This run uses the IHP SG13G2 PDK with a modified .lib file. The gates' delay, capacitance and power values were changed, so the results differ from those of the original IHP SG13G2. The other PDK files (.lef, .gds, wire RC) are unchanged.

===== config.mk =====
export PLATFORM = ihp-sg13g2
export DESIGN_NAME = wb_multi_lane_flat
export DESIGN_NICKNAME = d
export VERILOG_FILES = /design/src/rtl/wb_pkg.sv /design/src/rtl/wb_multi_lane_if.sv /design/src/rtl/wb_fifo.sv /design/src/rtl/wb_multi_lane.sv /design/src/flat_wrapper.sv
export SDC_FILE = /design/constraint.sdc
export NUM_CORES = 1
export LEC_CHECK = 0
export CELL_PAD_IN_SITES_DETAIL_PLACEMENT = 0
export CELL_PAD_IN_SITES_GLOBAL_PLACEMENT = 2
export CORE_MARGIN = 20
export CORE_UTILIZATION = 38
export DETAILED_ROUTE_END_ITERATION = 10
export DONT_BUFFER_PORTS = 1
export LIB_FILES = /design/modified/sg13g2_stdcell_typ_1p20V_25C.lib
export PLACE_DENSITY = 0.76
export SYNTH_ARGS = -nofsm -noshare
export SYNTH_HDL_FRONTEND = slang
export SYNTH_SLANG_ARGS = --single-unit
export TNS_END_PERCENT = 30

===== constraint.sdc =====
create_clock -name CLK -period 2.9 [get_ports CLK]
set_clock_uncertainty 0.1 [all_clocks]
set_input_delay 0 -clock CLK [delete_from_list [all_inputs] [get_ports CLK]]
set_output_delay 0 -clock CLK [all_outputs]
set_load 0.005 [all_outputs]

===== src/rtl/wb_pkg.sv =====
// Shared types and width helpers for the multi-lane write-back stage.
// Latency: none (declarations only).
// Backpressure: none (declarations only).
package wb_pkg;
    localparam int WB_REG_W  = 5;
    localparam int WB_DATA_W = 32;
    localparam int REG_ZERO  = 0;

    // One buffered register-file write at the default widths.
    typedef struct packed {
        logic [WB_REG_W-1:0]  rd;
        logic [WB_DATA_W-1:0] data;
    } wb_entry_t;

    function automatic int ptr_w(input int depth);
        return (depth > 1) ? $clog2(depth) : 1;
    endfunction

    function automatic int cnt_w(input int depth);
        return ptr_w(depth) + 1;
    endfunction
endpackage


===== src/rtl/wb_multi_lane_if.sv =====
// Bundle of retiring-lane inputs and register-file write-port outputs.
// Latency: none (wiring only).
// Backpressure: in_ready is driven by the stage, the upstream holds inputs while it is low.
interface wb_multi_lane_if
    import wb_pkg::*;
#(
    parameter int LANES    = 2,
    parameter int WR_PORTS = 1,
    parameter int DEPTH    = 8,
    parameter int DATA_W   = 32,
    parameter int REG_W    = 5
) ();
    logic [LANES-1:0]          in_valid;
    logic [LANES-1:0]          in_mem_to_reg;
    logic [LANES*DATA_W-1:0]   in_alu_result;
    logic [LANES*DATA_W-1:0]   in_mem_data;
    logic [LANES*REG_W-1:0]    in_write_reg;
    logic                      in_ready;
    logic [WR_PORTS-1:0]       wb_valid_OUT;
    logic [WR_PORTS*REG_W-1:0] wb_reg_OUT;
    logic [WR_PORTS*DATA_W-1:0] wb_data_OUT;
    logic [cnt_w(DEPTH)-1:0]   occupancy_OUT;

    modport master (
        output in_valid, in_mem_to_reg, in_alu_result, in_mem_data, in_write_reg,
        input  in_ready, wb_valid_OUT, wb_reg_OUT, wb_data_OUT, occupancy_OUT
    );

    modport slave (
        input  in_valid, in_mem_to_reg, in_alu_result, in_mem_data, in_write_reg,
        output in_ready, wb_valid_OUT, wb_reg_OUT, wb_data_OUT, occupancy_OUT
    );
endinterface


===== src/rtl/wb_fifo.sv =====
// Circular buffer taking up to PUSH compacted entries and releasing up to POP per cycle.
// Latency: an entry pushed at an edge is poppable from the next edge.
// Backpressure: none internally; the caller only pushes when free space covers a full bundle.
module wb_fifo
    import wb_pkg::*;
#(
    parameter int W     = 37,
    parameter int PUSH  = 2,
    parameter int POP   = 1,
    parameter int DEPTH = 8
) (
    input  logic                    CLK,
    input  logic                    RESET,
    input  logic [cnt_w(DEPTH)-1:0] push_cnt,
    input  logic [W-1:0]            push_dat [PUSH],
    output logic [W-1:0]            pop_dat  [POP],
    output logic [cnt_w(DEPTH)-1:0] pop_cnt,
    output logic [cnt_w(DEPTH)-1:0] count,
    output logic [cnt_w(DEPTH)-1:0] count_next
);
    localparam int PTR_W = ptr_w(DEPTH);
    localparam int CNT_W = cnt_w(DEPTH);

    logic [W-1:0]     mem [DEPTH];
    logic [PTR_W-1:0] head;
    logic [PTR_W-1:0] tail;

    // Pop as many as are buffered, up to the port count; new pushes only land after this edge.
    always_comb begin
        pop_cnt    = (count < CNT_W'(POP)) ? count : CNT_W'(POP);
        count_next = count - pop_cnt + push_cnt;
        for (int p = 0; p < POP; p++) begin
            pop_dat[p] = mem[head + PTR_W'(p)];
        end
    end

    // Storage writes at consecutive slots from tail; no reset needed for payload.
    always_ff @(posedge CLK) begin
        for (int i = 0; i < PUSH; i++) begin
            if (CNT_W'(i) < push_cnt) begin
                mem[tail + PTR_W'(i)] <= push_dat[i];
            end
        end
    end

    // Pointer and count update; pointers wrap naturally because DEPTH is a power of two.
    always_ff @(posedge CLK or posedge RESET) begin
        if (RESET) begin
            head  <= '0;
            tail  <= '0;
            count <= '0;
        end else begin
            head  <= head + PTR_W'(pop_cnt);
            tail  <= tail + PTR_W'(push_cnt);
            count <= count_next;
        end
    end
endmodule


===== src/rtl/wb_multi_lane.sv =====
// Multi-lane write-back: selects result per lane, drops r0 writes, buffers in order, drains onto write ports.
// Latency: a result accepted at one edge reaches the write ports after the following edge at the earliest.
// Backpressure: in_ready low whenever free space is below a full LANES bundle; inputs are ignored then.
module wb_multi_lane
    import wb_pkg::*;
#(
    parameter int LANES    = 2,
    parameter int WR_PORTS = 1,
    parameter int DEPTH    = 8,
    parameter int DATA_W   = 32,
    parameter int REG_W    = 5
) (
    input  logic           CLK,
    input  logic           RESET,
    wb_multi_lane_if.slave bus
);
    localparam int CNT_W = cnt_w(DEPTH);
    localparam int ENT_W = REG_W + DATA_W;

    typedef struct packed {
        logic [REG_W-1:0]  rd;
        logic [DATA_W-1:0] data;
    } entry_t;

    entry_t             lane_ent [LANES];
    logic [LANES-1:0]   keep;
    logic [CNT_W-1:0]   slot     [LANES];
    logic [CNT_W-1:0]   kept_cnt;
    logic [CNT_W-1:0]   push_cnt;
    logic [CNT_W-1:0]   pop_cnt;
    logic [CNT_W-1:0]   count;
    logic [CNT_W-1:0]   count_next;
    logic [ENT_W-1:0]   push_dat [LANES];
    logic [ENT_W-1:0]   pop_dat  [WR_PORTS];
    entry_t             head_ent [WR_PORTS];
    logic [WR_PORTS-1:0] port_live;

    // Per-lane source select and zero-register filter.
    always_comb begin
        for (int i = 0; i < LANES; i++) begin
            lane_ent[i].rd   = bus.in_write_reg[i*REG_W +: REG_W];
            lane_ent[i].data = bus.in_mem_to_reg[i] ? bus.in_mem_data[i*DATA_W +: DATA_W]
                                                    : bus.in_alu_result[i*DATA_W +: DATA_W];
            keep[i]          = bus.in_valid[i] && (lane_ent[i].rd != REG_W'(REG_ZERO));
        end
    end

    // Compact surviving lanes into consecutive push slots, preserving lane (program) order.
    always_comb begin
        kept_cnt = '0;
        for (int i = 0; i < LANES; i++) begin
            slot[i] = kept_cnt;
            if (keep[i]) kept_cnt = kept_cnt + CNT_W'(1);
        end
        for (int j = 0; j < LANES; j++) begin
            push_dat[j] = '0;
            for (int i = 0; i < LANES; i++) begin
                if (keep[i] && slot[i] == CNT_W'(j)) push_dat[j] = lane_ent[i];
            end
        end
    end

    // Space check uses the registered count only, so a drain this cycle gives no extra credit.
    assign bus.in_ready = (CNT_W'(DEPTH) - count) >= CNT_W'(LANES);
    assign push_cnt     = bus.in_ready ? kept_cnt : '0;

    wb_fifo #(
        .W     (ENT_W),
        .PUSH  (LANES),
        .POP   (WR_PORTS),
        .DEPTH (DEPTH)
    ) u_fifo (
        .CLK        (CLK),
        .RESET      (RESET),
        .push_cnt   (push_cnt),
        .push_dat   (push_dat),
        .pop_dat    (pop_dat),
        .pop_cnt    (pop_cnt),
        .count      (count),
        .count_next (count_next)
    );

    // Coalesce same-register writes within one drain group: the youngest port wins.
    always_comb begin
        for (int p = 0; p < WR_PORTS; p++) begin
            head_ent[p] = entry_t'(pop_dat[p]);
        end
        for (int p = 0; p < WR_PORTS; p++) begin
            port_live[p] = CNT_W'(p) < pop_cnt;
            for (int q = p + 1; q < WR_PORTS; q++) begin
                if (CNT_W'(q) < pop_cnt && head_ent[q].rd == head_ent[p].rd) port_live[p] = 1'b0;
            end
        end
    end

    // Registered write ports; idle ports drop valid but keep their last reg/data.
    always_ff @(posedge CLK or posedge RESET) begin
        if (RESET) begin
            bus.wb_valid_OUT  <= '0;
            bus.wb_reg_OUT    <= '0;
            bus.wb_data_OUT   <= '0;
            bus.occupancy_OUT <= '0;
        end else begin
            bus.occupancy_OUT <= count_next;
            for (int p = 0; p < WR_PORTS; p++) begin
                bus.wb_valid_OUT[p] <= port_live[p];
                if (CNT_W'(p) < pop_cnt) begin
                    bus.wb_reg_OUT[p*REG_W +: REG_W]    <= head_ent[p].rd;
                    bus.wb_data_OUT[p*DATA_W +: DATA_W] <= head_ent[p].data;
                end
            end
        end
    end
endmodule

===== src/flat_wrapper.sv =====
// flat-port wrapper written by rule: the top's interface ports become plain ports
module wb_multi_lane_flat import wb_pkg::*;
#(
    parameter int LANES    = 2,
    parameter int WR_PORTS = 1,
    parameter int DEPTH    = 8,
    parameter int DATA_W   = 32,
    parameter int REG_W    = 5
)
  (CLK, RESET, bus_in_valid, bus_in_mem_to_reg, bus_in_alu_result, bus_in_mem_data, bus_in_write_reg, bus_in_ready, bus_wb_valid_OUT, bus_wb_reg_OUT, bus_wb_data_OUT, bus_occupancy_OUT);
  wb_multi_lane_if #(.LANES(LANES), .WR_PORTS(WR_PORTS), .DEPTH(DEPTH), .DATA_W(DATA_W), .REG_W(REG_W)) bus_i ();
  input  logic CLK;
  input  logic RESET;
  input wire logic [$bits(bus_i.in_valid)-1:0] bus_in_valid;
  input wire logic [$bits(bus_i.in_mem_to_reg)-1:0] bus_in_mem_to_reg;
  input wire logic [$bits(bus_i.in_alu_result)-1:0] bus_in_alu_result;
  input wire logic [$bits(bus_i.in_mem_data)-1:0] bus_in_mem_data;
  input wire logic [$bits(bus_i.in_write_reg)-1:0] bus_in_write_reg;
  output wire logic [$bits(bus_i.in_ready)-1:0] bus_in_ready;
  output wire logic [$bits(bus_i.wb_valid_OUT)-1:0] bus_wb_valid_OUT;
  output wire logic [$bits(bus_i.wb_reg_OUT)-1:0] bus_wb_reg_OUT;
  output wire logic [$bits(bus_i.wb_data_OUT)-1:0] bus_wb_data_OUT;
  output wire logic [$bits(bus_i.occupancy_OUT)-1:0] bus_occupancy_OUT;
  assign bus_i.in_valid = bus_in_valid;
  assign bus_i.in_mem_to_reg = bus_in_mem_to_reg;
  assign bus_i.in_alu_result = bus_in_alu_result;
  assign bus_i.in_mem_data = bus_in_mem_data;
  assign bus_i.in_write_reg = bus_in_write_reg;
  assign bus_in_ready = bus_i.in_ready;
  assign bus_wb_valid_OUT = bus_i.wb_valid_OUT;
  assign bus_wb_reg_OUT = bus_i.wb_reg_OUT;
  assign bus_wb_data_OUT = bus_i.wb_data_OUT;
  assign bus_occupancy_OUT = bus_i.occupancy_OUT;
  wb_multi_lane #(.LANES(LANES), .WR_PORTS(WR_PORTS), .DEPTH(DEPTH), .DATA_W(DATA_W), .REG_W(REG_W)) u_core (.CLK(CLK), .RESET(RESET), .bus(bus_i));
endmodule

===== ihp-sg13g2_excerpts/config.mk =====
# Excerpt of ihp-sg13g2/config.mk
# A value set with ?= is a default, which the design's own settings replace.
export DONT_USE_CELLS += \
sg13g2_lgcp_1 \
sg13g2_sighold \
sg13g2_slgcp_1 \
sg13g2_dfrbp_2
export IO_PLACER_V ?= Metal2
export IO_PLACER_H ?= Metal3
export MIN_ROUTING_LAYER    ?= Metal2
export MAX_ROUTING_LAYER    ?= Metal5

===== ihp-sg13g2_excerpts/tech.lef =====
# Excerpt of ihp-sg13g2/lef/sg13g2_tech.lef
LAYER Metal1
  TYPE ROUTING ;
  DIRECTION HORIZONTAL ;
  PITCH 0.42 ;
  WIDTH 0.16 ;
END Metal1
LAYER Metal2
  TYPE ROUTING ;
  DIRECTION VERTICAL ;
  PITCH 0.48 ;
  WIDTH 0.20 ;
END Metal2
LAYER Metal3
  TYPE ROUTING ;
  DIRECTION HORIZONTAL ;
  PITCH 0.42 ;
  WIDTH 0.20 ;
END Metal3
LAYER Metal4
  TYPE ROUTING ;
  DIRECTION VERTICAL ;
  PITCH 0.48 ;
  WIDTH 0.20 ;
END Metal4
LAYER Metal5
  TYPE ROUTING ;
  DIRECTION HORIZONTAL ;
  PITCH 0.42 ;
  WIDTH 0.20 ;
END Metal5
# Excerpt of ihp-sg13g2/lef/sg13g2_stdcell.lef
SITE CoreSite
  CLASS CORE ;
  SIZE 0.48 BY 3.78 ;
END CoreSite

===== ihp-sg13g2_excerpts/setRC.tcl =====
# Excerpt of ihp-sg13g2/setRC.tcl
# Resistance in kohm and capacitance in pF, per um of wire. Final timing uses extracted values instead.
set_layer_rc -layer Metal2 -resistance 2.53519E-03 -capacitance 1.69121E-04
set_layer_rc -layer Metal3 -resistance 1.54329E-03 -capacitance 1.82832E-04
set_layer_rc -layer Metal4 -resistance 6.31424E-04 -capacitance 1.66454E-04
set_layer_rc -layer Metal5 -resistance 6.84051E-04 -capacitance 8.57431E-05
set_wire_rc -signal -resistance 2.07259E-03 -capacitance 1.73072E-04
set_wire_rc -clock -resistance 2.48603E-03 -capacitance 1.44812E-04

===== ihp-sg13g2_excerpts/modified/cells.lib =====
/* Modified .lib (not the original IHP SG13G2 values) */
/* Excerpt of the modified library that the flow read. It holds, for a selection of cell families,
   the type with the most instances after synthesis of the first run. It also covers part of the
   worst setup path after synthesis of the first run. Some of that path's arcs have their delay
   table, with only the index points near the path's slews and loads. Of an arc's conditions, only
   those that set its delay on the path are kept. The other tables are samples, cut to their first
   index points. Other cells, attributes and tables are omitted. */
/* /design/modified/sg13g2_stdcell_typ_1p20V_25C.lib (modified) */
library (sg13g2_stdcell_typ_1p20V_25C) {
  delay_model : table_lookup;
  capacitive_load_unit (1,pf);
  leakage_power_unit : "1pW";
  time_unit : "1ns";
  voltage_unit : "1V";
  nom_voltage : 1.2;
  power_lut_template (POWER_7x7ds1) {
    variable_1 : input_transition_time;
    variable_2 : total_output_net_capacitance;
  }
  lu_table_template (TIMING_DELAY_7x7ds1) {
    variable_1 : input_net_transition;
    variable_2 : total_output_net_capacitance;
  }
  power_lut_template (passive_POWER_7x1ds1) {
    variable_1 : input_transition_time;
  }
  cell (sg13g2_a221oi_1) {
    area : 14.5152;
    cell_leakage_power : 123.128;
    pin (Y) {
      direction : "output";
      function : "!((A1*A2)+(B1*B2)+C1)";
      timing () {
        related_pin : "B2";
        timing_sense : negative_unate;
        timing_type : combinational;
        when : "(A1 * !A2 * B1 * !C1)";
        cell_rise (TIMING_DELAY_7x7ds1) {
          index_1 ("0.0186, 0.0966, 0.174");
          index_2 ("0.001, 0.0234");
          values ( \
            "0.119143, 0.340659", \
            "0.151256, 0.374725", \
            "0.174813, 0.404419" \
          );
        }
      }
      internal_power () {
        related_pin : "C1";
        rise_power (POWER_7x7ds1) {
          index_1 ("0.0186, 0.0966, 0.174");
          index_2 ("0.001, 0.0234, 0.039");
          values ( \
            "0.00269379, 0.00291965, 0.0029204", \
            "0.00259022, 0.0027469, 0.0027719", \
            "0.00268751, 0.00275048, 0.00272889" \
          );
        }
      }
    }
    pin (A1) {
      direction : "input";
      capacitance : 0.00364886;
    }
    pin (A2) {
      direction : "input";
      capacitance : 0.00369304;
    }
    pin (B1) {
      direction : "input";
      capacitance : 0.00359717;
    }
    pin (B2) {
      direction : "input";
      capacitance : 0.00371533;
    }
    pin (C1) {
      direction : "input";
      capacitance : 0.00351276;
    }
  }
  cell (sg13g2_and2_1) {
    area : 9.072;
    cell_leakage_power : 53.6679;
    pin (X) {
      direction : "output";
      function : "(A*B)";
    }
    pin (A) {
      direction : "input";
      capacitance : 0.00279682;
    }
    pin (B) {
      direction : "input";
      capacitance : 0.00278973;
    }
  }
  cell (sg13g2_and3_1) {
    area : 12.7008;
    pin (X) {
      direction : "output";
      function : "(A*B*C)";
      timing () {
        related_pin : "B";
        timing_sense : positive_unate;
        timing_type : combinational;
        cell_rise (TIMING_DELAY_7x7ds1) {
          index_1 ("0.0186, 0.0966");
          index_2 ("0.001, 0.0234");
          values ( \
            "0.119917, 0.211232", \
            "0.157035, 0.249222" \
          );
        }
      }
    }
    pin (A) {
      direction : "input";
      capacitance : 0.00278929;
    }
    pin (B) {
      direction : "input";
      capacitance : 0.00276585;
    }
    pin (C) {
      direction : "input";
      capacitance : 0.00277473;
    }
  }
  cell (sg13g2_buf_2) {
    area : 9.072;
    cell_leakage_power : 150.682;
    pin (X) {
      direction : "output";
      function : "A";
    }
    pin (A) {
      direction : "input";
      capacitance : 0.00340504;
    }
  }
  cell (sg13g2_buf_8) {
    area : 23.5872;
    pin (X) {
      direction : "output";
      function : "A";
      timing () {
        related_pin : "A";
        timing_sense : positive_unate;
        timing_type : combinational;
        cell_rise (TIMING_DELAY_7x7ds1) {
          index_1 ("0.0186, 0.0966, 0.174");
          index_2 ("0.001, 0.1872");
          values ( \
            "0.0681619, 0.157027", \
            "0.114288, 0.204588", \
            "0.144297, 0.236992" \
          );
        }
      }
    }
    pin (A) {
      direction : "input";
      capacitance : 0.0111355;
    }
  }
  cell (sg13g2_dfrbpq_1) {
    area : 48.9888;
    cell_leakage_power : 255.258;
    pin (Q) {
      direction : "output";
      function : "IQ";
      timing () {
        related_pin : "CLK";
        timing_sense : non_unate;
        timing_type : rising_edge;
        cell_fall (TIMING_DELAY_7x7ds1) {
          index_1 ("0.0186, 0.0966");
          index_2 ("0.001, 0.0234");
          values ( \
            "0.203656, 0.276036", \
            "0.2533, 0.325846" \
          );
        }
      }
    }
    pin (CLK) {
      direction : "input";
      capacitance : 0.00337901;
      internal_power () {
        rise_power (passive_POWER_7x1ds1) {
          index_1 ("0.0186, 0.0966, 0.174");
          values ( \
            "0.00762229, 0.00735574, 0.00737396" \
          );
        }
      }
    }
    pin (D) {
      direction : "input";
      capacitance : 0.00173194;
    }
    pin (RESET_B) {
      direction : "input";
      capacitance : 0.00620573;
    }
    ff (IQ,IQN) {
      clear : "RESET_B'";
      clocked_on : "CLK";
      next_state : "D";
    }
  }
  cell (sg13g2_inv_1) {
    area : 5.4432;
    cell_leakage_power : 24.5712;
    pin (Y) {
      direction : "output";
      function : "!(A)";
      timing () {
        related_pin : "A";
        timing_sense : negative_unate;
        timing_type : combinational;
        cell_rise (TIMING_DELAY_7x7ds1) {
          index_1 ("0.0186, 0.0966, 0.174");
          index_2 ("0.001, 0.0234");
          values ( \
            "0.0232381, 0.0959335", \
            "0.0450117, 0.143938", \
            "0.055889, 0.181964" \
          );
        }
      }
    }
    pin (A) {
      direction : "input";
      capacitance : 0.00266673;
    }
  }
  cell (sg13g2_mux4_1) {
    area : 38.1024;
    cell_leakage_power : 255.736;
    pin (X) {
      direction : "output";
      function : "(A0*(!S0*!S1))+(A1*(S0*!S1))+(A2*(!S0*S1))+(A3*(S0*S1))";
      timing () {
        related_pin : "A0";
        timing_sense : positive_unate;
        timing_type : combinational;
        cell_rise (TIMING_DELAY_7x7ds1) {
          index_1 ("0.0186, 0.0966, 0.174");
          index_2 ("0.001, 0.0234");
          values ( \
            "0.122369, 0.193286", \
            "0.151697, 0.222734", \
            "0.176223, 0.248104" \
          );
        }
      }
    }
    pin (A0) {
      direction : "input";
      capacitance : 0.00314411;
    }
    pin (A1) {
      direction : "input";
      capacitance : 0.00311851;
    }
    pin (A2) {
      direction : "input";
      capacitance : 0.00314259;
    }
    pin (A3) {
      direction : "input";
      capacitance : 0.00321238;
    }
    pin (S0) {
      direction : "input";
      capacitance : 0.00932112;
    }
    pin (S1) {
      direction : "input";
      capacitance : 0.0056704;
    }
  }
  cell (sg13g2_nand2_1) {
    area : 7.2576;
    cell_leakage_power : 64.184;
    pin (Y) {
      direction : "output";
      function : "!(A*B)";
      timing () {
        related_pin : "A";
        timing_sense : negative_unate;
        timing_type : combinational;
        cell_rise (TIMING_DELAY_7x7ds1) {
          index_1 ("0.0186, 0.0966, 0.174");
          index_2 ("0.001, 0.0234");
          values ( \
            "0.020219, 0.0773057", \
            "0.038898, 0.115267", \
            "0.0482196, 0.145344" \
          );
        }
      }
    }
    pin (A) {
      direction : "input";
      capacitance : 0.00256848;
    }
    pin (B) {
      direction : "input";
      capacitance : 0.00265053;
    }
  }
  cell (sg13g2_nor2_1) {
    area : 7.2576;
    cell_leakage_power : 53.9003;
    pin (Y) {
      direction : "output";
      function : "!(A+B)";
    }
    pin (A) {
      direction : "input";
      capacitance : 0.00361841;
    }
    pin (B) {
      direction : "input";
      capacitance : 0.00347368;
    }
  }
  cell (sg13g2_nor2b_1) {
    area : 9.072;
    pin (Y) {
      direction : "output";
      function : "!(A+!B_N)";
      timing () {
        related_pin : "B_N";
        timing_sense : positive_unate;
        timing_type : combinational;
        cell_rise (TIMING_DELAY_7x7ds1) {
          index_1 ("0.0186, 0.0966");
          index_2 ("0.001, 0.0234");
          values ( \
            "0.102085, 0.288543", \
            "0.149709, 0.336519" \
          );
        }
      }
    }
    pin (A) {
      direction : "input";
      capacitance : 0.00347894;
    }
    pin (B_N) {
      direction : "input";
      capacitance : 0.00269646;
    }
  }
  cell (sg13g2_o21ai_1) {
    area : 9.072;
    cell_leakage_power : 69.652;
    pin (Y) {
      direction : "output";
      function : "!((A1+A2)*B1)";
      timing () {
        related_pin : "A1";
        timing_sense : negative_unate;
        timing_type : combinational;
        cell_rise (TIMING_DELAY_7x7ds1) {
          index_1 ("0.0186, 0.0966, 0.174");
          index_2 ("0.001, 0.0234");
          values ( \
            "0.0688467, 0.230336", \
            "0.0982087, 0.263713", \
            "0.117301, 0.292278" \
          );
        }
      }
    }
    pin (A1) {
      direction : "input";
      capacitance : 0.00320297;
    }
    pin (A2) {
      direction : "input";
      capacitance : 0.00317357;
    }
    pin (B1) {
      direction : "input";
      capacitance : 0.00304915;
    }
  }
  cell (sg13g2_or3_1) {
    area : 12.7008;
    cell_leakage_power : 84.1269;
    pin (X) {
      direction : "output";
      function : "(A+B+C)";
      timing () {
        related_pin : "B";
        timing_sense : positive_unate;
        timing_type : combinational;
        cell_rise (TIMING_DELAY_7x7ds1) {
          index_1 ("0.0186, 0.0966");
          index_2 ("0.001, 0.0234");
          values ( \
            "0.066276, 0.137659", \
            "0.107904, 0.179954" \
          );
        }
      }
      internal_power () {
        related_pin : "C";
        rise_power (POWER_7x7ds1) {
          index_1 ("0.0186, 0.0966");
          index_2 ("0.001, 0.0234");
          values ( \
            "0.00425499, 0.00459549", \
            "0.00404622, 0.00429995" \
          );
        }
      }
    }
    pin (A) {
      direction : "input";
      capacitance : 0.00230886;
    }
    pin (B) {
      direction : "input";
      capacitance : 0.00224959;
    }
    pin (C) {
      direction : "input";
      capacitance : 0.00213874;
    }
  }
  cell (sg13g2_tiehi) {
    area : 7.2576;
    cell_leakage_power : 29.6137;
    pin (L_HI) {
      direction : "output";
      function : "1";
    }
  }
  cell (sg13g2_xnor2_1) {
    area : 14.5152;
    cell_leakage_power : 77.9068;
    pin (Y) {
      direction : "output";
      function : "!(A^B)";
      timing () {
        related_pin : "A";
        timing_sense : non_unate;
        timing_type : combinational;
        cell_rise (TIMING_DELAY_7x7ds1) {
          index_1 ("0.0186, 0.0966");
          index_2 ("0.001, 0.0234, 0.039");
          values ( \
            "0.0489565, 0.167773, 0.248712", \
            "0.073744, 0.196725, 0.277991" \
          );
        }
      }
    }
    pin (A) {
      direction : "input";
      capacitance : 0.00640884;
    }
    pin (B) {
      direction : "input";
      capacitance : 0.00580067;
    }
  }
}

# results with the modified .lib
The excerpt's cells in the synthesized netlist of the first run
{"cell": "a221oi_1", "n": 367, "area_um2": 5327.1}
{"cell": "dfrbpq_1", "n": 344, "area_um2": 16852.1}
{"cell": "inv_1", "n": 303, "area_um2": 1649.3}
{"cell": "or3_1", "n": 278, "area_um2": 3530.8}
{"cell": "nor2_1", "n": 266, "area_um2": 1930.5}
{"cell": "buf_2", "n": 141, "area_um2": 1279.2}
{"cell": "nand2_1", "n": 112, "area_um2": 812.9}
{"cell": "mux4_1", "n": 74, "area_um2": 2819.6}
{"cell": "nor2b_1", "n": 72, "area_um2": 653.2}
{"cell": "buf_8", "n": 59, "area_um2": 1391.6}
{"cell": "and2_1", "n": 44, "area_um2": 399.2}
{"cell": "o21ai_1", "n": 43, "area_um2": 390.1}
{"cell": "xnor2_1", "n": 8, "area_um2": 116.1}
{"cell": "and3_1", "n": 5, "area_um2": 63.5}
{"cell": "tiehi", "n": 1, "area_um2": 7.3}
{"cell": "other types (18)", "n": 666, "area_um2": 6892.5}
{"cell": "total", "n": 2783, "area_um2": 44114.9}

Worst setup path after synthesis of the first run, arc by arc
No wires, ideal clock.
{"block": "synth_launch", "path_type": "reg2reg", "launch_clk_at_ns": 0.0000}
{"cell": "dfrbpq_1", "arc": "CLK -> Q", "edges": "rise -> fall", "in_slew_ns": 0.0000, "load_cap_pF": 0.0160, "arc_delay_ns": 0.2401, "out_arrival_ns": 0.2401}
{"cell": "buf_8", "arc": "A -> X", "edges": "fall -> fall", "in_slew_ns": 0.0757, "load_cap_pF": 0.0290, "arc_delay_ns": 0.1223, "out_arrival_ns": 0.3624}
{"cell": "nor2b_1", "arc": "B_N -> Y", "edges": "fall -> fall", "in_slew_ns": 0.0344, "load_cap_pF": 0.0046, "arc_delay_ns": 0.1057, "out_arrival_ns": 0.4681}
{"cell": "buf_4", "arc": "A -> X", "edges": "fall -> fall", "in_slew_ns": 0.0423, "load_cap_pF": 0.0254, "arc_delay_ns": 0.1108, "out_arrival_ns": 0.5789}
{"cell": "a221oi_1", "arc": "B2 -> Y", "edges": "fall -> rise", "in_slew_ns": 0.0425, "load_cap_pF": 0.0050, "arc_delay_ns": 0.1688, "out_arrival_ns": 0.7477}
{"cell": "buf_4", "arc": "A -> X", "edges": "rise -> rise", "in_slew_ns": 0.1473, "load_cap_pF": 0.0269, "arc_delay_ns": 0.1877, "out_arrival_ns": 0.9354}
{"cell": "and3_1", "arc": "B -> X", "edges": "rise -> rise", "in_slew_ns": 0.0596, "load_cap_pF": 0.0113, "arc_delay_ns": 0.1817, "out_arrival_ns": 1.1171}
{"cell": "buf_8", "arc": "A -> X", "edges": "rise -> rise", "in_slew_ns": 0.0787, "load_cap_pF": 0.0342, "arc_delay_ns": 0.1197, "out_arrival_ns": 1.2369}
{"cell": "buf_4", "arc": "A -> X", "edges": "rise -> rise", "in_slew_ns": 0.0402, "load_cap_pF": 0.0277, "arc_delay_ns": 0.1273, "out_arrival_ns": 1.3641}
{"cell": "nor2b_1", "arc": "B_N -> Y", "edges": "rise -> rise", "in_slew_ns": 0.0552, "load_cap_pF": 0.0023, "arc_delay_ns": 0.1351, "out_arrival_ns": 1.4992}
{"cell": "or3_1", "arc": "B -> X", "edges": "rise -> rise", "in_slew_ns": 0.0806, "load_cap_pF": 0.0017, "arc_delay_ns": 0.1017, "out_arrival_ns": 1.6009}
{"block": "synth_path_end", "t_arrival_ns": 1.6009, "required_time_ns": 2.6455, "path_slack_ns": 1.0446}

# results with the modified .lib
==> results of run 1 <==
cells in the mapped netlist:
library cell  count  area [um^2]
inv_1           303         1650
a22oi_1          11          119
xnor2_1           8          116
nor4_2            1         21.8
nor2_2            4         43.5
nor3_1          265         2400
and3_1            5         63.5
nor2b_1          72          653
nor2_1          266         1930
nand4_1           1         10.9
or3_1           278         3530
buf_1           110          798
dfrbpq_1        344        16900
a21oi_1          76          689
nand3_1           8         72.6
a21o_1            4         50.8
a21oi_2           5         72.6
and2_1           44          399
nand3b_1          5         63.5
buf_16           12          544
buf_2           141         1280
o21ai_1          43          390
tiehi             1         7.26
nor3_2           17          278
buf_8            59         1390
nand2_1         112          813
a221oi_1        367         5330
nor4_1            1         10.9
or2_1             1         9.07
nand2b_1         71          644
inv_2             2         14.5
mux4_1           74         2820
buf_4            72         1050
layer usage:
| metal | up-vias | routed length (um) |
|---|---|---|
| Metal1 | 10933 | - |
| Metal2 | 10363 | 55900 |
| Metal3 | 744 | 63600 |
| Metal4 | 15 | 4470 |
| Metal5 | - | 364 |
cell type report:
type / instances / share of cell area [%]
tie: 296 / 4.41
clock buffer: 57 / 5.31
sequential: 344 / 34.6
timing repair buffer: 548 / 10.0
multi-input combinational: 1739 / 42.2
inverter: 305 / 3.42
worst min-delay path by stage:
stage	startpoint	endpoint
after floorplan	bus_in_write_reg[9]	u_core.u_fifo.mem[7][36]
after global routing	bus_in_write_reg[2]	u_core.u_fifo.mem[6][34]
final	bus_in_mem_data[24]	u_core.u_fifo.mem[2][24]
after global placement	bus_in_write_reg[8]	u_core.u_fifo.mem[7][35]
after detailed placement	bus_in_write_reg[8]	u_core.u_fifo.mem[7][35]
after CTS	bus_in_alu_result[60]	u_core.u_fifo.mem[7][28]
cell usage in the layout, fill, tap and decap left out, types with 8 or more instances in the layout:
cell type,Yosys,layout
inv_1,303,303
nor3_1,265,265
a221oi_1,367,367
nor2b_1,72,72
buf_16,12,57
a22oi_1,11,11
buf_8,59,19
or3_1,278,278
buf_4,72,33
tiehi,1,296
xnor2_1,8,8
buf_1,110,392
o21ai_1,43,43
nand2_1,112,112
dfrbpq_1,344,344
nor3_2,17,17
buf_2,141,80
nor2_1,266,266
dlygate4sd3_1,0,24
a21oi_1,76,76
nand2b_1,71,71
and2_1,44,44
mux4_1,74,74
nand3_1,8,8
state kept, by name, summed over array words and instances (netlist names):
signal,cells
u_core.bus.wb_reg_OUT,5
u_core.bus.wb_valid_OUT,1
u_core.bus.occupancy_OUT,4
u_core.u_fifo.head,3
u_core.u_fifo.mem,296
u_core.bus.wb_data_OUT,32
u_core.u_fifo.tail,3
cell families (layout without fill, tap and decap cells):
| group | after synthesis | in the layout |
|---|---|---|
| AND/OR/NAND/NOR | 1151 | 1151 |
| flip-flops | 344 | 344 |
| other | 1 | 296 |
| AO/OA/AOI/OAI | 506 | 506 |
| multiplexers | 74 | 74 |
| buffers and inverters | 699 | 910 |
| XOR/XNOR | 8 | 8 |
power groups by stage:
stage               Combinational [W]  Clock (W)  Sequential [W]
finish                        0.00883    0.00332         0.00721
global route                  0.00965    0.00353         0.00737
CTS                           0.00874    0.00335         0.00723
detailed placement            0.00868          0         0.00727
global placement              0.00859          0         0.00723
floorplan                     0.00647          0         0.00688
worst max-delay path: stages:
cell and delay [ns]:
dlygate4sd3_1 0.52, nor3_2 0.50, buf_1 0.32, buf_1 0.23
a221oi_1 0.13, dlygate4sd3_1 0.52, a21oi_1 0.09, buf_2 0.22
nor3_1 0.14, or3_1 0.18
through the flow:
stage | util (%) | instances | instance area [um^2] | power [W] | worst slack (ns)
6_report | 42.5 | 3289 | 48700 | 0.0194 | 0.187
3_5_place_dp | 39.9 | 3208 | 45700 | 0.0160 | 0.290
5_1_grt | 42.5 | 3289 | 48700 | 0.0206 | 0.0352
2_1_floorplan | - | 3078 | 46300 | 0.0134 | 1.04
3_3_place_gp | 39.9 | 3207 | 45700 | 0.0158 | 0.325
4_1_cts | 42.5 | 3289 | 48700 | 0.0193 | 0.266
==> metrics.txt, run 1 <==
result of the run finished clean; final setup violation count 0; Via density approximately 6.7; IO Count roughly 190; final hold violation count 0; required time of the critical path between 3 and 4 ns; CTS buffer count 52; path type of the worst min-delay path input pin to register; number of post-CTS setup repair buffers 0; IR drop worst, VDD 5.45 mV; number of library cell types mapped by synthesis 33; Static Leak between 2000 and 2500 nW; clock tree from TritonCTS built; buffers from clock root to sink, at most 3; Total Die Area approximately 140000 um^2; number of gates resized after CTS 0; max-fanout violation count 0; total vias in the final route 22055; Fmax between 0.3 and 0.4 GHz; post-synthesis instance area ~44000 um^2; placer's final routability congestion estimate around 0.56; quantity of I/O buffers inserted on ports 0; xor and xnor area share after synthesis less than 1%; initial antenna violation count 0; logic gate share of total power between 40% and 50%; sequential-to-total area share from yosys stat 38.2%; crit share post-route between 90% and 100%; launch instance of the worst register-to-register path u_core.bus.occupancy_OUT[0]; Synth Warn # 1; average detailed-routed wire length per instance 37.8 um; Diodes inserted 0; Metal4 Track Usage GR less than 1%; R2R setup slack 0.21 ns; Metal2 demand-to-capacity share in global routing a little under a quarter; clock period minus final worst setup slack between 2 and 3 ns; Total Negative Setup Slacks 0 ns; unrepaired setup endpoints after global routing false; start point of the critical path bus_in_write_reg[3]; end point of the critical path u_core.u_fifo.mem[5][19]; simple logic cell fraction of the synthesized area about a quarter; 1st-iter DRT viols 1449; CP Class input pin to register; nets between 3000 and 4000; area of combinational cells with multiple inputs around 21000 um^2; Std-Cell Core Area 114000 um^2; sequential fraction of design power 37.2%; hold_ws 0.0552 ns; capturing element type of the critical path register; vias in the first global route 22911; total of fill cells in the finished design about 7000; syn avg cell area approximately 16 um^2; final antenna-violating net count 0; Chip Height 381 um; number of violations of the max-capacitance limit 0; placement row count 89; Power Internal 0.0110 W; data arrival time of the worst path about 2.9 ns; logic depth of the worst register-to-register path 8; switching portion of total power between 40% and 50%; well-tap cell count 0; FF/Latch Area 16900 um^2; wire length of the first global-routing pass between 150 and 200 mm; worst max-slew margin expressed relative to the limit between 60% and 70%; count of cells along the worst hold path 5; Post-DP HPWL between 90 and 100 mm; DRC violations left 0; clk sink count about 340; fraction of final layout cells sized beyond drive strength 1 6.63%; clock transition at the registers of the reported paths 0.03 ns; post-synthesis register bit count ~340; Initial Util between 30% and 40%; Most Crowded Layer GR Metal2; multiplexer share of the synthesized area about 6.4%; peak fanout along the critical path 8; Global Route Metal3 Usage approximately a fifth; crit path launch type input pin; worst-skew pair later-pin latency around 0.40 ns; Switch Pwr about 0.0084 W; share of the synthesized area in compound gates (AO/OA/AOI/OAI) ~15%; horizontal die dimension ~380 um; GR Overflow Total 0; GRT Util Overall between 10 and 15%; area overhead of the layout relative to synthesis 10.3%; clock network fraction of total power 17.2%; number of pins with negative max-slew slack in the final report 0; slew at the pin with the worst max-slew slack 0.797 ns; root buf cell buf_16; destination of the worst register-to-register timing path u_core.u_fifo.mem[0][9]; number of optimization iterations in the first detailed-route pass 5; largest net degree at the start of global routing 65; hold bufs inserted after CTS 24; routed wire length ~120 mm; combinational family with the most area after synthesis simple AND/OR/NAND/NOR gates; post-synthesis instance total ~2800; H-Tree Depth 3; areal power density over the cells roughly 400 nW/um^2
Power figures use the tool's default switching activity.
==> inputs of run 2 (changes only) <==
--- a/config.mk
+++ b/config.mk
@@ -5,14 +5,15 @@
 export SDC_FILE = /design/constraint.sdc
 export NUM_CORES = 1
 export LEC_CHECK = 0
+export CAP_MARGIN = 30
 export CELL_PAD_IN_SITES_DETAIL_PLACEMENT = 0
 export CELL_PAD_IN_SITES_GLOBAL_PLACEMENT = 2
 export CORE_MARGIN = 20
-export CORE_UTILIZATION = 38
+export CORE_UTILIZATION = 47
 export DETAILED_ROUTE_END_ITERATION = 10
 export DONT_BUFFER_PORTS = 1
 export LIB_FILES = /design/modified/sg13g2_stdcell_typ_1p20V_25C.lib
-export PLACE_DENSITY = 0.76
+export PLACE_DENSITY = 0.91
 export SYNTH_ARGS = -nofsm -noshare
 export SYNTH_HDL_FRONTEND = slang
 export SYNTH_SLANG_ARGS = --single-unit
# results with the modified .lib
==> metrics.txt, run 2 (same netlist as run 1, synthesis figures left out) <==
Std-Cell Core Area 92500 um^2; number of placed cells counting well taps 3193; Placement Setup Slack ~0.32 ns; crit path launch type register; well-tap cell count 0; sequential fraction of design power a little under two fifths; initial antenna violation count 0; max-fanout violation count 0; nets 3401; Regs by FF count u_core.u_fifo.mem (296), u_core.bus.wb_data_OUT (32), u_core.bus.wb_reg_OUT (5); GR Overflow Total 0; cell mode on critical path dlygate4sd3_1; CTS buffer count 52; placement row count 80; Total Die Area 120000 um^2; peak fanout along the critical path 8; HP Start bus_in_write_reg[2]; area overhead of the layout relative to synthesis 9.02%; final setup violation count 0; slew at the pin with the worst max-slew slack between 0.8 and 0.9 ns; data arrival time of the worst path 2.91 ns; top library cells by usage in the layout, fill and taps aside buf_1 (422), a221oi_1 (367), dfrbpq_1 (344), inv_1 (303), tiehi (296); clock transition at the registers of the reported paths ~0.040 ns; Fmax 0.361 GHz; number of optimization iterations in the first detailed-route pass 7; Top delay family on crit path buffers and inverters; fraction of final layout cells sized beyond drive strength 1 between 5 and 6%; Power Internal about 0.011 W; final core utilization between 50% and 60%; logic depth of the worst register-to-register path 8; count of cells along the worst hold path 2; DRC violations left 0; least setup slack across all paths after layout around 0.13 ns; standard cell with the maximum stage delay on the critical path dlygate4sd3_1; required time of the critical path slightly above 3 ns; Bufs and invs on worst path 3; Chip Height 346 um; Most Crowded Layer GR Metal2; result of the run finished clean; CP Class register to register; routed wire length 118 mm; post-route standard cell area excluding fillers ~48000 um^2; total of fill cells in the finished design approximately 5300; R2R setup slack 0.13 ns; dpl cell area roughly 45000 um^2; wire length of the first global-routing pass between 150 and 200 mm; Diodes inserted 0; clk sink count 344; horizontal die dimension around 350 um; worst max-slew margin expressed relative to the limit 67.8%; leading cell type in the layout, fill and taps excluded buf_1; path type of the worst min-delay path input pin to register; clock tree from TritonCTS built; worst-skew pair later-pin latency 0.40 ns; crit share post-route 95.4%; vias in the first global route roughly 23000; GRT Util Overall around 13%; Via density between 6 and 7; logic gate share of total power a little under half; Initial Util 47.7%; destination of the worst register-to-register timing path u_core.u_fifo.mem[7][36]; launch instance of the worst register-to-register path u_core.bus.occupancy_OUT[1]; areal power density over the cells 400 nW/um^2; number of violations of the max-capacitance limit 0; root buf cell buf_16; final instance count without filler cells roughly 3300; number of pins with negative max-slew slack in the final report 0; average detailed-routed wire length per instance approximately 36 um; clock network fraction of total power 17.1%; Metal4 Track Usage GR less than 1%; Min-Delay Endpoint u_core.u_fifo.mem[7][34]; IR drop worst, VDD about 21 mV; clock period minus final worst setup slack about 2.8 ns; number of gates resized after CTS 0; cell-by-cell trace of the critical path nor3_2 -> buf_1 -> a221oi_1 -> and3_1 -> nand2_1 -> dlygate4sd3_1 -> nand3b_1 -> dlygate4sd3_1; 1st-iter DRT viols about 1600; Largest Register u_core.u_fifo.mem; final antenna-violating net count 0; largest incremental delay on the critical path 0.50 ns; Global Route Metal3 Usage between 20% and 30%; IO Count ~190; Switch Pwr 0.00832 W; Post-DP HPWL slightly above 90 mm; flip-flop count of the largest register after layout slightly below 300; Static Leak 1620 nW; largest net degree at the start of global routing 65; Metal2 demand-to-capacity share in global routing approximately 27%; placer's final routability congestion estimate roughly 0.6; quantity of I/O buffers inserted on ports 0; buffers from clock root to sink, at most 3; capturing element type of the critical path register; switching portion of total power roughly 43%; final hold violation count 0; total vias in the final route roughly 23000; H-Tree Depth 3
==> run 2: final cells by class <==
type                    count  area [um^2]  area share, %
flip-flops and latches    344        16900           35.0
tie cells                 296         2150           4.47
inverters                 305         1660           3.46
repair buffers            519         4310           8.96
clock buffers              57         2590           5.38
multi-input cells        1739        20500           42.7
==> run 2: how the worst max path moves through the flow <==
stage,from,cells past startpoint,slack (ns),to
floorplan,u_core.bus.occupancy_OUT[2],10,1.04,u_core.u_fifo.mem[7][33]
global placement,u_core.bus.occupancy_OUT[1],8,0.42,u_core.u_fifo.mem[6][8]
finish,u_core.bus.occupancy_OUT[1],8,0.13,u_core.u_fifo.mem[7][36]
global route,u_core.bus.occupancy_OUT[1],8,-0.001,u_core.u_fifo.mem[7][36]
CTS,u_core.bus.occupancy_OUT[1],8,0.05,u_core.u_fifo.mem[7][36]
detailed placement,u_core.bus.occupancy_OUT[1],8,0.32,u_core.u_fifo.mem[6][4]
==> run 2: what timing repair did <==
action                     4_1_cts  5_1_grt
setup endpoints to repair        0        1
setup buffers                    0        2
hold buffers                     8        0
hold endpoints to repair        29        0
==> run 2: worst register-to-register path: cells and delay by family (launching register included) <==
family          cells  stage delay, ns
buf+inv             3            1.10
simple gates        4            0.74
flops               1            0.40
compound gates      1            0.29
==> run 2: layer usage <==
layer | wire (um) | vias up
Metal1 | - | 10874
Metal3 | 59900 | 954
Metal4 | 5890 | 34
Metal5 | 361 | -
Metal2 | 52100 | 10659
==> run 2: power by group through the flow <==
stage / clock network (W) / logic, W / registers, W
finish: 0.00329 / 0.00872 / 0.00722
global route: 0.00347 / 0.00943 / 0.00737
CTS: 0.00330 / 0.00856 / 0.00723
detailed placement: 0 / 0.00850 / 0.00727
global placement: 0 / 0.00834 / 0.00721
floorplan: 0 / 0.00647 / 0.00688
==> run 2: per-stage QoR <==
stage	hold slack, ns	power, W	TNS (ns)
floorplan	0.0350	0.0134	0
global placement	0.0466	0.0156	0
detailed placement	0.0500	0.0158	0
CTS	0.00155	0.0191	0
global route	0.0398	0.0203	-0.000988
finish	0.0481	0.0192	0
==> inputs of run 3 (changes only) <==
--- a/config.mk
+++ b/config.mk
@@ -8,12 +8,12 @@
 export CAP_MARGIN = 30
 export CELL_PAD_IN_SITES_DETAIL_PLACEMENT = 0
 export CELL_PAD_IN_SITES_GLOBAL_PLACEMENT = 2
-export CORE_MARGIN = 20
-export CORE_UTILIZATION = 47
+export CORE_MARGIN = 25
+export CORE_UTILIZATION = 43
 export DETAILED_ROUTE_END_ITERATION = 10
 export DONT_BUFFER_PORTS = 1
 export LIB_FILES = /design/modified/sg13g2_stdcell_typ_1p20V_25C.lib
-export PLACE_DENSITY = 0.91
+export PLACE_DENSITY = 0.84
 export SYNTH_ARGS = -nofsm -noshare
 export SYNTH_HDL_FRONTEND = slang
 export SYNTH_SLANG_ARGS = --single-unit
==> constraint.sdc (replaced) <==
create_clock -name CLK -period 2.6 [get_ports CLK]
set_clock_uncertainty 0.1 [all_clocks]
set_input_delay 0 -clock CLK [delete_from_list [all_inputs] [get_ports CLK]]
set_output_delay 0 -clock CLK [all_outputs]
set_load 0.005 [all_outputs]
# results with the modified .lib
==> metrics.txt, run 3 (same netlist as run 1, synthesis figures left out) <==
capturing element type of the critical path register; required time of the critical path about 2.8 ns; horizontal die dimension 370 um; Largest Register u_core.u_fifo.mem; initial antenna violation count 0; wire length of the first global-routing pass ~180 mm; placement row count between 80 and 90; number of gates resized after CTS 0; Fmax approximately 0.40 GHz; clock period minus final worst setup slack 2.49 ns; Min-Delay Endpoint u_core.u_fifo.mem[2][24]; destination of the worst register-to-register timing path u_core.u_fifo.mem[7][36]; FF/Latch Area ~17000 um^2; least setup slack across all paths after layout around 0.11 ns; Total Die Area roughly 140000 um^2; result of the run finished clean; total of fill cells in the finished design 5969; final core utilization approximately half; routed wire length ~120 mm; Regs by FF count u_core.u_fifo.mem (296), u_core.bus.wb_data_OUT (32), u_core.bus.wb_reg_OUT (5); final hold violation count 0; number of pins with negative max-slew slack in the final report 0; Static Leak ~1900 nW; top library cells by usage in the layout, fill and taps aside a221oi_1 (367), dfrbpq_1 (344), inv_1 (303), tiehi (296), or3_1 (278); largest net degree at the start of global routing between 60 and 70; HP Start bus_in_mem_data[56]; post-route standard cell area excluding fillers 49800 um^2; IO Count 187; dpl cell area 46900 um^2; number of violations of the max-capacitance limit 0; average detailed-routed wire length per instance 37.5 um; vias in the first global route approximately 23000; clock transition at the registers of the reported paths ~0.03 ns; Chip Height between 300 and 400 um; Total Negative Setup Slacks 0 ns; worst max-slew margin expressed relative to the limit 67.4%; buffers from clock root to sink, at most 3; H-Tree Depth 3; GRT Util Overall a little under an eighth; flip-flop count of the largest register after layout 296; DRC violations left 0; area of combinational cells with multiple inputs ~20000 um^2; Std-Cell Core Area just over 100000 um^2; max-fanout violation count 0; IR drop worst, VDD 7.73 mV; CP Class register to register; placer's final routability congestion estimate 0.562; final antenna-violating net count 0; crit share post-route between 90% and 100%; count of cells along the worst hold path 5; Metal2 wire length 55.5 mm; R2R setup slack 0.11 ns; path type of the worst min-delay path input pin to register; Metal3 routed wirelength 62.4 mm; total vias in the final route 22377; logic depth of the worst register-to-register path 7; number of optimization iterations in the first detailed-route pass 5; Placement Setup Slack ~0.20 ns; clock tree from TritonCTS built; Diodes inserted 0; area overhead of the layout relative to synthesis 12.9%; Post-DP HPWL a little under 100 mm; launch instance of the worst register-to-register path u_core.bus.occupancy_OUT[2]; final setup violation count 0; slew at the pin with the worst max-slew slack just over 0.8 ns; quantity of I/O buffers inserted on ports 0; Metal4 wire len 5.06 mm; peak fanout along the critical path 8; Via density around 6.8; root buf cell buf_16; leading cell type in the layout, fill and taps excluded a221oi_1; fraction of final layout cells sized beyond drive strength 1 between 10 and 15%; worst-skew pair later-pin latency 0.41 ns; 1st-iter DRT viols 1661; nets approximately 3400; CTS buffer count 52; Initial Util between 40% and 50%; GR Overflow Total 0; clk sink count 344; well-tap cell count 0; areal power density over the cells between 400 and 500 nW/um^2; unrepaired setup endpoints after global routing false; crit path launch type register; data arrival time of the worst path 2.64 ns
[run 3: how the worst max path moves through the flow]
stage	startpoint	to	slack, ns	cells past startpoint
6_report	u_core.bus.occupancy_OUT[2]	u_core.u_fifo.mem[7][36]	0.11	7
5_1_grt	u_core.bus.occupancy_OUT[2]	u_core.u_fifo.mem[7][5]	0.06	6
4_1_cts	bus_in_write_reg[3]	u_core.u_fifo.mem[4][19]	0.06	11
3_5_place_dp	u_core.bus.occupancy_OUT[2]	u_core.u_fifo.mem[7][36]	0.20	7
3_3_place_gp	u_core.bus.occupancy_OUT[2]	u_core.u_fifo.mem[6][18]	0.28	7
2_1_floorplan	u_core.bus.occupancy_OUT[2]	u_core.u_fifo.mem[7][33]	0.74	10
[run 3: per-layer routing]
metal	up-vias	track usage (%)	part of all wire (%)
Metal5	-	0.0868	0.38
Metal4	30	0.212	4.1
Metal3	808	20.9	51
Metal2	10598	25.1	45
Metal1	10941	-	-
[run 3: timing repair]
action / 4_1_cts / 5_1_grt
hold buffers: 22 / 0
setup endpoints to repair: 0 / 20
setup buffers: 0 / 2
endpoints found under the hold margin: 40 / 0
[run 3: stage by stage]
stage | hold WS, ns | instances | total power [W]
CTS | 0.000634 | 3287 | 0.0218
finish | 0.0596 | 3289 | 0.0219
global placement | 0.0598 | 3208 | 0.0178
detailed placement | 0.0642 | 3208 | 0.0181
floorplan | 0.0350 | 3078 | 0.0149
global route | 0.0415 | 3289 | 0.0231
[run 3: worst max-delay path, cell delays in order (launching register included)]
cell      delay, ns
dfrbpq_1       0.26
nor2b_1        0.21
a221oi_1       0.50
and3_1         0.53
buf_2          0.34
buf_1          0.21
nand2_1        0.12
nand3b_1       0.06
[run 3: cell type report]
cell class / count / share of cell area, %
sequential: 344 / 33.8
tie: 296 / 4.31
multi-input combinational: 1739 / 41.2
timing repair buffer: 548 / 12.1
clock buffer: 57 / 5.19
inverter: 305 / 3.34
[run 3: power by group]
group          internal [W]  switching, W
Combinational       0.00359       0.00658
Clock               0.00168       0.00198
Sequential          0.00715      0.000910
Total                0.0124       0.00947
